===== src/rtl/fir_pkg.sv =====
// rtl/fir_pkg.sv - shared constants and state encoding for the FIR MAC sequencer
package fir_pkg;

  localparam int N_TAPS_DEF = 8;
  localparam int ADDR_W_DEF = $clog2(N_TAPS_DEF);

  // Cycles between presenting a tap address and its product reaching the accumulator
  localparam int MAC_LAT = 1;

  typedef enum logic [2:0] {
    ST_IDLE,
    ST_SHIFT,
    ST_MAC,
    ST_DRAIN,
    ST_DONE
  } state_e;

endpackage


===== src/rtl/fir_mac_sequencer_if.sv =====
// rtl/fir_mac_sequencer_if.sv - strobe inputs and datapath controls of the FIR MAC sequencer
interface fir_mac_sequencer_if #(
  parameter int ADDR_W = fir_pkg::ADDR_W_DEF
);

  logic              enable;
  logic              sample_valid;
  logic              shift_en;
  logic [ADDR_W-1:0] tap_addr;
  logic              acc_clr;
  logic              acc_en;
  logic              result_valid;
  logic              busy;
  logic              overrun;

  modport master (
    input  enable, sample_valid,
    output shift_en, tap_addr, acc_clr, acc_en, result_valid, busy, overrun
  );

  modport slave (
    output enable, sample_valid,
    input  shift_en, tap_addr, acc_clr, acc_en, result_valid, busy, overrun
  );

endinterface


===== src/rtl/tap_down_counter.sv =====
// rtl/tap_down_counter.sv - tap address down-counter that saturates at zero and reloads to N_TAPS-1
module tap_down_counter #(
  parameter int N_TAPS = fir_pkg::N_TAPS_DEF,
  parameter int ADDR_W = fir_pkg::ADDR_W_DEF
) (
  input  logic              clk,
  input  logic              reset,
  input  logic              load_i,
  input  logic              dec_i,
  output logic [ADDR_W-1:0] count_o,
  output logic              zero_o
);

  localparam logic [ADDR_W-1:0] LOAD_VAL = ADDR_W'(N_TAPS - 1);

  logic [ADDR_W-1:0] count_q, count_d;

  always_comb begin
    count_d = count_q;
    if (load_i) begin
      count_d = LOAD_VAL;
    end else if (dec_i && (count_q != '0)) begin
      count_d = count_q - ADDR_W'(1);
    end
  end

  always_ff @(posedge clk or negedge reset) begin
    if (!reset) begin
      count_q <= LOAD_VAL;
    end else begin
      count_q <= count_d;
    end
  end

  assign count_o = count_q;
  assign zero_o  = (count_q == '0);

endmodule


===== src/rtl/fir_mac_sequencer.sv =====
// rtl/fir_mac_sequencer.sv - control FSM for the serial FIR: shift, tap walk, accumulate, flag result
module fir_mac_sequencer
  import fir_pkg::*;
#(
  parameter int N_TAPS = N_TAPS_DEF,
  parameter int ADDR_W = ADDR_W_DEF
) (
  input logic                 clk,
  input logic                 reset,
  fir_mac_sequencer_if.master bus
);

  state_e            state_q, state_d;
  logic              accept;
  logic              cnt_load, cnt_dec, cnt_zero;
  logic [ADDR_W-1:0] tap_addr_w;
  logic              acc_en_w;
  logic              shift_en_q, acc_clr_q, result_valid_q, busy_q, overrun_q;

  tap_down_counter #(
    .N_TAPS (N_TAPS),
    .ADDR_W (ADDR_W)
  ) u_tap_cnt (
    .clk     (clk),
    .reset   (reset),
    .load_i  (cnt_load),
    .dec_i   (cnt_dec),
    .count_o (tap_addr_w),
    .zero_o  (cnt_zero)
  );

  always_comb begin
    state_d  = state_q;
    cnt_load = 1'b0;
    cnt_dec  = 1'b0;
    accept   = bus.sample_valid && bus.enable;
    case (state_q)
      ST_IDLE:  if (accept) state_d = ST_SHIFT;
      ST_SHIFT: state_d = ST_MAC;
      ST_MAC: begin
        cnt_dec = 1'b1;
        if (cnt_zero) state_d = ST_DRAIN;
      end
      ST_DRAIN: state_d = ST_DONE;
      ST_DONE: begin
        cnt_load = 1'b1;
        state_d  = accept ? ST_SHIFT : ST_IDLE;
      end
      default:  state_d = ST_IDLE;
    endcase
  end

  // Flags are decoded from the next state so every output comes straight off a flop
  always_ff @(posedge clk or negedge reset) begin
    if (!reset) begin
      state_q        <= ST_IDLE;
      shift_en_q     <= 1'b0;
      acc_clr_q      <= 1'b0;
      result_valid_q <= 1'b0;
      busy_q         <= 1'b0;
      overrun_q      <= 1'b0;
    end else begin
      state_q        <= state_d;
      shift_en_q     <= (state_d == ST_SHIFT);
      acc_clr_q      <= (state_d == ST_SHIFT);
      result_valid_q <= (state_d == ST_DONE);
      busy_q         <= (state_d inside {ST_SHIFT, ST_MAC, ST_DRAIN});
      overrun_q      <= bus.sample_valid && busy_q;
    end
  end

  // acc_en trails the MAC window by the ROM/multiplier latency
  if (MAC_LAT == 1) begin : g_lat_one
    logic pipe_q;
    always_ff @(posedge clk or negedge reset) begin
      if (!reset) pipe_q <= 1'b0;
      else        pipe_q <= (state_q == ST_MAC);
    end
    assign acc_en_w = pipe_q;
  end else begin : g_lat_n
    logic [MAC_LAT-1:0] pipe_q;
    always_ff @(posedge clk or negedge reset) begin
      if (!reset) pipe_q <= '0;
      else        pipe_q <= {pipe_q[MAC_LAT-2:0], (state_q == ST_MAC)};
    end
    assign acc_en_w = pipe_q[MAC_LAT-1];
  end

  assign bus.shift_en     = shift_en_q;
  assign bus.tap_addr     = tap_addr_w;
  assign bus.acc_clr      = acc_clr_q;
  assign bus.acc_en       = acc_en_w;
  assign bus.result_valid = result_valid_q;
  assign bus.busy         = busy_q;
  assign bus.overrun      = overrun_q;

endmodule


===== src/flat_wrapper.sv =====
// flat-port wrapper written by rule: the top's interface ports become plain ports
module fir_mac_sequencer_flat import fir_pkg::*;
#(
  parameter int N_TAPS = N_TAPS_DEF,
  parameter int ADDR_W = ADDR_W_DEF
)
  (clk, reset, bus_enable, bus_sample_valid, bus_shift_en, bus_tap_addr, bus_acc_clr, bus_acc_en, bus_result_valid, bus_busy, bus_overrun);
  fir_mac_sequencer_if #(.ADDR_W(ADDR_W)) bus_i ();
  input logic clk;
  input logic reset;
  input wire logic [$bits(bus_i.enable)-1:0] bus_enable;
  input wire logic [$bits(bus_i.sample_valid)-1:0] bus_sample_valid;
  output wire logic [$bits(bus_i.shift_en)-1:0] bus_shift_en;
  output wire logic [$bits(bus_i.tap_addr)-1:0] bus_tap_addr;
  output wire logic [$bits(bus_i.acc_clr)-1:0] bus_acc_clr;
  output wire logic [$bits(bus_i.acc_en)-1:0] bus_acc_en;
  output wire logic [$bits(bus_i.result_valid)-1:0] bus_result_valid;
  output wire logic [$bits(bus_i.busy)-1:0] bus_busy;
  output wire logic [$bits(bus_i.overrun)-1:0] bus_overrun;
  assign bus_i.enable = bus_enable;
  assign bus_i.sample_valid = bus_sample_valid;
  assign bus_shift_en = bus_i.shift_en;
  assign bus_tap_addr = bus_i.tap_addr;
  assign bus_acc_clr = bus_i.acc_clr;
  assign bus_acc_en = bus_i.acc_en;
  assign bus_result_valid = bus_i.result_valid;
  assign bus_busy = bus_i.busy;
  assign bus_overrun = bus_i.overrun;
  fir_mac_sequencer #(.N_TAPS(N_TAPS), .ADDR_W(ADDR_W)) u_core (.clk(clk), .reset(reset), .bus(bus_i));
endmodule

===== config.mk =====
export PLATFORM = asap7
export DESIGN_NAME = fir_mac_sequencer_flat
export DESIGN_NICKNAME = d
export VERILOG_FILES = /design/src/rtl/fir_pkg.sv /design/src/rtl/fir_mac_sequencer_if.sv /design/src/rtl/tap_down_counter.sv /design/src/rtl/fir_mac_sequencer.sv /design/src/flat_wrapper.sv
export SDC_FILE = /design/constraint.sdc
export NUM_CORES = 1
export LEC_CHECK = 0
export ABC_AREA = 1
export ABC_CLOCK_PERIOD_IN_PS = 340
export BUFFER_PORTS_ARGS = -buffer_cell BUFx4_ASAP7_75t_R
export CAP_MARGIN = 20
export CORE_AREA = 0.8 0.8 4.9 5.1
export CORNER = WC
export CTS_CLUSTER_SIZE = 40
export DETAILED_ROUTE_END_ITERATION = 10
export DIE_AREA = 0 0 5.7 5.9
export MAX_ROUTING_LAYER = M5
export PLACE_DENSITY = 0.74
export SYNTH_ARGS = -nofsm -noshare
export SYNTH_HDL_FRONTEND = slang
export SYNTH_SLANG_ARGS = --single-unit

===== constraint.sdc =====
# times in ps, capacitances in fF
create_clock -name clk -period 340 [get_ports clk]
set_input_delay 34 -clock clk [delete_from_list [all_inputs] [get_ports clk]]
set_output_delay 34 -clock clk [all_outputs]
set_load 2 [all_outputs]

==> results of run 1 <==
-- power by group through the flow --
stage | clock (W) | sequential [W] | combinational [W]
floorplan | 0 | 0.0000572 | 0.0000721
global placement | 0 | 0.0000594 | 0.0000907
detailed placement | 0 | 0.0000597 | 0.0000913
CTS | 0.0000243 | 0.0000590 | 0.0000917
global route | 0.0000256 | 0.0000603 | 0.0000965
finish | 0.0000242 | 0.0000591 | 0.0000909
-- kinds of logic after synthesis --
group | share of synthesized area
flops | 0.497
compound gates | 0.138
other cells | 0.00574
simple gates | 0.229
xor+xnor | 0.0210
buf+inv | 0.109
-- layout make-up --
class                           count  area, µm²  share of cell area
Sequential cell                    10       3.79               0.361
Clock buffer                        4      0.394              0.0374
Inverter                           13      0.612              0.0583
Timing Repair Buffer               15       1.44               0.137
Tap cell                           30      0.875              0.0832
Multi-Input combinational cell     26       2.96               0.282
Tie cell                           10      0.437              0.0416
-- synth_stat cells, drive strengths merged --
cell	count
NAND2	5
NAND3	2
DFFASRHQN	10
BUF	2
NOR2	7
AOI21	2
XNOR2	1
INV	13
OAI21	7
TIEHI	1
OR3	1
OR2	1
-- routing by layer --
metal / vias up / global-route usage
M7: - / -
M6: 0 / -
M5: 0 / 0.0381
M4: 14 / 0.0197
M3: 25 / 0.104
M2: 263 / 0.0819
M1: 193 / -
-- placed cells by master, fill, tap and decap left out --
master / netlist / layout
AOI21x1: 2 / 2
BUFx2: 1 / 6
BUFx4: 0 / 12
BUFx8: 0 / 1
DFFASRHQNx1: 10 / 10
INVx1: 10 / 10
INVx2: 3 / 3
NAND2x1: 3 / 3
NAND2x2: 2 / 2
NAND3x1: 2 / 2
NOR2x1: 6 / 6
NOR2x2: 1 / 1
OAI21x1: 7 / 7
OR2x4: 1 / 1
OR3x1: 1 / 1
TIEHIx1: 1 / 10
XNOR2x2: 1 / 1
-- registers in the layout, indices dropped and copies added, names as in the netlist --
register,count
u_core.bus.result_valid,1
u_core.state_q,2
u_core.bus.overrun,1
u_core.bus.shift_en,1
u_core.bus.acc_en,1
u_core.bus.busy,1
u_core.u_tap_cnt.count_o,3
-- metrics by stage --
stage | util | area, µm² | hold slack [ps] | cells | total power (W)
2_1_floorplan | - | 8.02 | -8.84 | 61 | 0.000129
3_3_place_gp | 0.608 | 9.97 | 41.5 | 102 | 0.000150
3_5_place_dp | 0.608 | 9.97 | 41.5 | 102 | 0.000151
4_1_cts | 0.641 | 10.5 | 14.9 | 108 | 0.000175
5_1_grt | 0.641 | 10.5 | 14.2 | 108 | 0.000182
6_report | 0.641 | 10.5 | 13.4 | 108 | 0.000174
-- how the worst max path moves through the flow --
stage / to / cells past startpoint / from
global route: bus_result_valid / 2 / u_core.bus.result_valid$_DFF_PN0_
CTS: bus_result_valid / 2 / u_core.bus.result_valid$_DFF_PN0_
finish: bus_result_valid / 2 / u_core.bus.result_valid$_DFF_PN0_
floorplan: u_core.state_q[0]$_DFF_PN0_ / 3 / u_core.state_q[0]$_DFF_PN0_
global placement: u_core.u_tap_cnt.count_o[0]$_DFFE_PN1P_ / 5 / u_core.bus.result_valid$_DFF_PN0_
detailed placement: u_core.u_tap_cnt.count_o[0]$_DFFE_PN1P_ / 5 / u_core.bus.result_valid$_DFF_PN0_
-- worst reg2reg max path: stages (launching register included) --
cell and delay, ps:
DFFASRHQNx1 120, BUFx2 55, NAND2x2 18, NOR2x2 23, NAND2x1 21, OAI21x1 20
==> flow_summary.yaml, run 1 <==
timing:
  fin_setup_tns_ps: 0
  finalSetupViolCount: 0
  rsz0062_at_grt: "no"
  skew_ps: 4.56
  slew_violations: 0
  slew_headroom: 0.686
  hold_viol_final: 0
  finalCriticalPeriod_ps: 302
  worst_slew_pin_slew_ps: 101
  timing.fmax_ghz: 3.31
  postLayoutSetupSlackWorst_ps: 37.6
  period_share: 0.889
cts:
  clock-sinks: 10
  cts_tree: "built"
  post_cts_hold_buffer_count: 2
  cts_root_buf: "BUFx2"
  numCtsBuffers: 3
  path_clk_slew_ps: 32
  htree_levels: 1
  postCtsSetupRepairBufs: 0
  post_cts_resized: 0
  clk_latency_ps: 58
  clockBufferDepth: 2
critical_path:
  path_buf_inv: 2
  r2r_start: "u_core.bus.result_valid$_DFF_PN0_"
  critical-path-slowest-cell: "DFFASRHQNx1"
  endpoint_kind: "output port"
  r2r_cells: 5
  r2r_end: "u_core.u_tap_cnt.count_o[0]$_DFFE_PN1P_"
  worstPathRequired_ps: 306
  cp_top_family: "flip-flops"
  crit_chain: "INVx1, BUFx4"
  critPathLaunchType: "register"
  critPathMaxFanout: 5
  critPathArrivalTime_ps: 268
  r2r_setup_slack_ps: 52
  slowest_delay_ps: 125
  critPathKind: "register to output port"
placement:
  place_ws_ps: 55.4
  hpwl_um: 92.6
  place_congestion: 0.472
  port-buffer-count: 12
route:
  drtAntennaViolNets: 0
  drt_iter0_markers: 5
  top_layer_used: "M5"
  m4_length_um: 6
  dr.pass1.iters: 2
  drc_errors: 0
  vias: 495
  via_per_inst: 4.58
  route.m3.wl_um: 58
  wirelength_um: 109
  m2_length_um: 34
  wl_per_cell_um: 1.01
cells_and_area:
  nets: 83
  n_antenna_cell: 0
  syn_to_final_growth_pct: 37.9
  final_layout_size_suffix_gt1_frac: 0.346
  n_fill_cell: 86
pwr:
  p_leak_nw: 98.4
  swShare: 0.423
  p_int_w: 0.000100
  power.share.sequential: 0.339
  pwr-share-comb: 0.522
  vdd_drop_max_uv: 3640
  clkPwrFrac: 0.139
  p_per_area_nw_per_um2: 16600
  switchingPower_w: 0.0000737
global_routing:
  grt_max_degree: 11
  grt_use_total: 0.0642
  grt_pass1_vias: 504
  overflow: 0
  grt_pass1_wl_um: 206
logic_synthesis:
  synthTopCellsByArea: "DFFASRHQNx1 50%, OAI21x1 11%, NOR2x1 6.9%"
  yosysSeqAreaShare: 0.497
  ys_warn_count: 1
  synth_top_area_frac: 0.497
  ys_ff_latch: 10
  synth_area_leader_cell: "DFFASRHQNx1"
  syn_area_um2: 7.63
  synth_cells: 52
  postSynthAreaPerCell_um2: 0.147
  ys_types: 16
floorplanning:
  floorplan.initialDensity: 0.465
  num_io_pins: 13
  die_w_um: 5.70
  dieHeight_um: 5.90
  core_um2: 16.4
  die_area_um2: 33.6
  num_rows: 15
hold_path:
  hold_class: "input pin to register"
  holdPathEnd: "u_core.bus.overrun$_DFF_PN0_"
  min-delay-start: "bus_sample_valid"
  hold-path-cell-count: 3
run_status:
  status: "finished clean"
flow_run:
  drv_cap: 0
Power figures use the tool's default switching activity.
==> run 2: changes to the inputs <==
Settings changed: ABC_CLOCK_PERIOD_IN_PS 340 to default, CORE_AREA 0.8 0.8 4.9 5.1 to 1 1 5.1 5.3, DIE_AREA 0 0 5.7 5.9 to 0 0 6.1 6.3, MAX_ROUTING_LAYER M5 to default.
==> flow_summary.yaml, run 2 (synthesized netlist as in run 1, its figures left out) <==
timing:
  hold_viol_final: 0
  timing.fmax_ghz: 3.25
  worst_slew_pin_slew_ps: 100
  postLayoutSetupSlackWorst_ps: 32.3
  finalCriticalPeriod_ps: 308
  finalSetupViolCount: 0
  rsz0062_at_grt: "no"
  slew_violations: 0
  period_share: 0.905
  fin_setup_tns_ps: 0
  holdWs_ps: 14.2
  slew_headroom: 0.687
  skew_ps: 3.63
cts:
  cts_tree: "built"
  path_clk_slew_ps: 30
  cts_root_buf: "BUFx2"
  htree_levels: 1
  numCtsBuffers: 3
  post_cts_resized: 0
  clock-sinks: 10
  clk_latency_ps: 58
  clockBufferDepth: 2
floorplanning:
  dieHeight_um: 6.30
  core_um2: 16.4
  die_w_um: 6.10
  num_io_pins: 13
  die_area_um2: 38.4
  num_rows: 15
  floorplan.initialDensity: 0.465
global_routing:
  overflow: 0
  grt_use_total: 0.0429
  grt_pass1_vias: 493
  grt_pass1_wl_um: 202
  grt_max_degree: 11
route:
  drt_iter0_markers: 4
  wl_per_cell_um: 1.09
  drtAntennaViolNets: 0
  via_per_inst: 4.57
  wirelength_um: 120
  vias: 503
  drc_errors: 0
  dr.pass1.iters: 2
cells_and_area:
  largest_register_ffs: 3
  syn_to_final_growth_pct: 39.8
  final_layout_size_suffix_gt1_frac: 0.363
  n_antenna_cell: 0
  final_common_cell: "BUFx4"
  nets: 85
  final_cell_mix: "12 x BUFx4, 10 x INVx1, 10 x DFFASRHQNx1, 10 x TIEHIx1, 8 x BUFx2"
critical_path:
  critical-path-slowest-cell: "DFFASRHQNx1"
  endpoint_kind: "output port"
  crit_chain: "BUFx2, INVx1, BUFx4"
  r2r_setup_slack_ps: 62
  critPathArrivalTime_ps: 274
  critPathLaunchType: "register"
  critPathKind: "register to output port"
  critPathMaxFanout: 3
  worstPathRequired_ps: 306
  slowest_delay_ps: 102
run_status:
  status: "finished clean"
placement:
  place_congestion: 0.467
  place_ws_ps: 59.3
  port-buffer-count: 12
  hpwl_um: 101
flow_run:
  drv_cap: 0
pwr:
  p_per_area_nw_per_um2: 16600
  vdd_drop_max_uv: 4210
  p_leak_nw: 101
hold_path:
  hold_class: "input pin to register"
-- run 2: cell count changes in the layout (fill, tap and decap cells not counted), sizes merged --
cell,previous run,this run
BUF,19,21
-- run 2: repair_timing --
item                                    CTS  global route
hold endpoints to repair                 10             0
hold buffers                              2             0
setup buffers                             0             2
endpoints found under the setup margin    0             1
-- run 2: worst max-delay path, delay by kind of cell (launching register included) --
family,cells,cell delay (ps)
buffers and inverters,3,113
flip-flops,1,102
-- run 2: through the flow --
stage          utilization  total power (W)  std cells  instance area [µm²]
6_report             0.650         0.000177        110                 10.7
5_1_grt              0.650         0.000184        110                 10.7
4_1_cts              0.641         0.000176        108                 10.5
3_5_place_dp         0.608         0.000152        102                 9.97
3_3_place_gp         0.608         0.000150        102                 9.97
2_1_floorplan            -         0.000129         61                 8.02
-- run 2: cell type report --
cell class,instances,area [µm²]
Multi-Input combinational cell,26,2.96
Tie cell,10,0.437
Clock buffer,4,0.394
Tap cell,30,0.875
Timing Repair Buffer,17,1.59
Sequential cell,10,3.79
Inverter,13,0.612
Fill cell,84,5.74
-- run 2: worst paths after layout --
kind,start,endpoint,cells after the start
setup / recovery,u_core.bus.result_valid$_DFF_PN0_,bus_result_valid,3
hold / removal,bus_sample_valid,u_core.bus.overrun$_DFF_PN0_,3
setup reg to reg,u_core.state_q[0]$_DFF_PN0_,u_core.state_q[0]$_DFF_PN0_,3
hold reg to reg,u_core.bus.busy$_DFF_PN0_,u_core.bus.overrun$_DFF_PN0_,1
max in group asynchronous,reset,u_core.u_tap_cnt.count_o[0]$_DFFE_PN1P_,3
min in group asynchronous,reset,u_core.bus.acc_en$_DFF_PN0_,3
-- run 2: metal layers --
metal | GRT usage | routed length (µm) | vias up
M4 | 0.00688 | 9 | 11
M1 | - | - | 197
M2 | 0.0825 | 36 | 269
M5 | 0.0392 | 9 | 0
M3 | 0.0822 | 63 | 26
M6 | 0 | 0 | 0
M7 | 0 | 0 | -
-- run 2: where the power goes --
part           internal (W)  switching [W]   total, W
registers         0.0000435      0.0000146  0.0000581
clock network     0.0000147     0.00000952  0.0000242
logic             0.0000437      0.0000509  0.0000947
total              0.000102      0.0000750   0.000177
==> run 3: changes to the inputs <==
==> constraint.sdc (replaced) <==
# times in ps, capacitances in fF
create_clock -name clk -period 340 [get_ports clk]
set_input_delay 51 -clock clk [delete_from_list [all_inputs] [get_ports clk]]
set_output_delay 51 -clock clk [all_outputs]
set_load 2 [all_outputs]
==> flow_summary.yaml, run 3 (synthesized netlist as in run 1, its figures left out) <==
run_status:
  status: "finished clean"
floorplanning:
  num_rows: 15
  num_io_pins: 13
  dieHeight_um: 6.30
  floorplan.initialDensity: 0.465
  die_w_um: 6.10
  die_area_um2: 38.4
  core_um2: 16.4
hold_path:
  hold_class: "input pin to async pin"
global_routing:
  grt_use_total: 0.0363
  grt_pass1_vias: 463
  grt_pass1_wl_um: 177
  overflow: 0
  grt_max_degree: 11
pwr:
  vdd_drop_max_uv: 4220
  total_power_w: 0.000173
  p_per_area_nw_per_um2: 16600
  p_leak_nw: 97.4
placement:
  place_congestion: 0.459
  hpwl_um: 88.2
  port-buffer-count: 12
cts:
  cts_tree: "built"
  clock-sinks: 10
  path_clk_slew_ps: 30
  clk_latency_ps: 57
  post_cts_resized: 0
  postCtsSetupRepairBufs: 0
  numCtsBuffers: 3
  clockBufferDepth: 2
  cts_root_buf: "BUFx2"
  htree_levels: 1
timing:
  hold_viol_final: 0
  fin_setup_tns_ps: 0
  period_share: 0.955
  skew_ps: 3.62
  worst_slew_pin_slew_ps: 103
  finalSetupViolCount: 0
  finalCriticalPeriod_ps: 325
  slew_headroom: 0.677
  rsz0062_at_grt: "no"
  slew_violations: 0
  holdWs_ps: 15.5
  timing.fmax_ghz: 3.08
critical_path:
  critPathLaunchType: "register"
  critPathArrivalTime_ps: 274
  r2r_end: "u_core.u_tap_cnt.count_o[1]$_DFFE_PN1P_"
  critPathMaxFanout: 6
  r2r_start: "u_core.bus.result_valid$_DFF_PN0_"
  r2r_setup_slack_ps: 58
  worstPathRequired_ps: 289
  critPathKind: "register to output port"
  endpoint_kind: "output port"
  r2r_cells: 5
cells_and_area:
  n_antenna_cell: 0
  largest_register_ffs: 3
  final_common_cell: "BUFx4"
  syn_to_final_growth_pct: 36.9
  final_layout_size_suffix_gt1_frac: 0.338
  nets: 82
  final_cell_mix: "12 x BUFx4, 10 x INVx1, 10 x DFFASRHQNx1, 10 x TIEHIx1, 7 x OAI21x1"
route:
  drtAntennaViolNets: 0
  wl_per_cell_um: 0.953
  via_per_inst: 4.28
  vias: 458
  drc_errors: 0
  drt_iter0_markers: 3
  dr.pass1.iters: 3
  wirelength_um: 102
flow_run:
  drv_cap: 0
## run 3: worst max path at each step
stage | from | to | slack (ps)
2_1_floorplan | u_core.state_q[0]$_DFF_PN0_ | u_core.state_q[0]$_DFF_PN0_ | 76
3_3_place_gp | u_core.state_q[0]$_DFF_PN0_ | u_core.u_tap_cnt.count_o[2]$_DFFE_PN1P_ | 58
4_1_cts | u_core.bus.result_valid$_DFF_PN0_ | bus_result_valid | 12
3_5_place_dp | u_core.bus.result_valid$_DFF_PN0_ | u_core.u_tap_cnt.count_o[1]$_DFFE_PN1P_ | 57
5_1_grt | u_core.bus.result_valid$_DFF_PN0_ | bus_result_valid | 2
6_report | u_core.bus.result_valid$_DFF_PN0_ | bus_result_valid | 15
## run 3: repair_timing
action	CTS	global route
hold buffers	1	0
endpoints found under the setup margin	0	0
hold endpoints to repair	10	0
## run 3: power by group
group,switching (W),internal (W)
Combinational,0.0000475,0.0000421
Sequential,0.0000161,0.0000435
Clock,0.00000908,0.0000147
## run 3: cell type report
class | instances | area, µm²
Timing Repair Buffer | 14 | 1.37
Multi-Input combinational cell | 26 | 2.96
Inverter | 13 | 0.612
Tie cell | 10 | 0.437
Fill cell | 89 | 5.96
Sequential cell | 10 | 3.79
Clock buffer | 4 | 0.394
Tap cell | 30 | 0.875
## run 3: stage by stage
step	worst slack, ps	utilization	std cells	instance area [µm²]
after floorplan	75.9	-	61	8.02
after global placement	57.8	0.608	102	9.97
after detailed placement	56.6	0.608	102	9.97
after CTS	12.4	0.636	107	10.4
after global routing	2.09	0.636	107	10.4
final	15.4	0.636	107	10.4
## run 3: critical path, stage by stage, from the launching register on
cell and delay [ps]:
DFFASRHQNx1 130, INVx1 38, BUFx4 47
## run 3: layer usage
layer  global-route usage  wire [µm]
M2                 0.0730         34
M3                 0.0651         49
M4                0.00803          8
M5                 0.0337          9
M6                      0          0
M7                      0          0
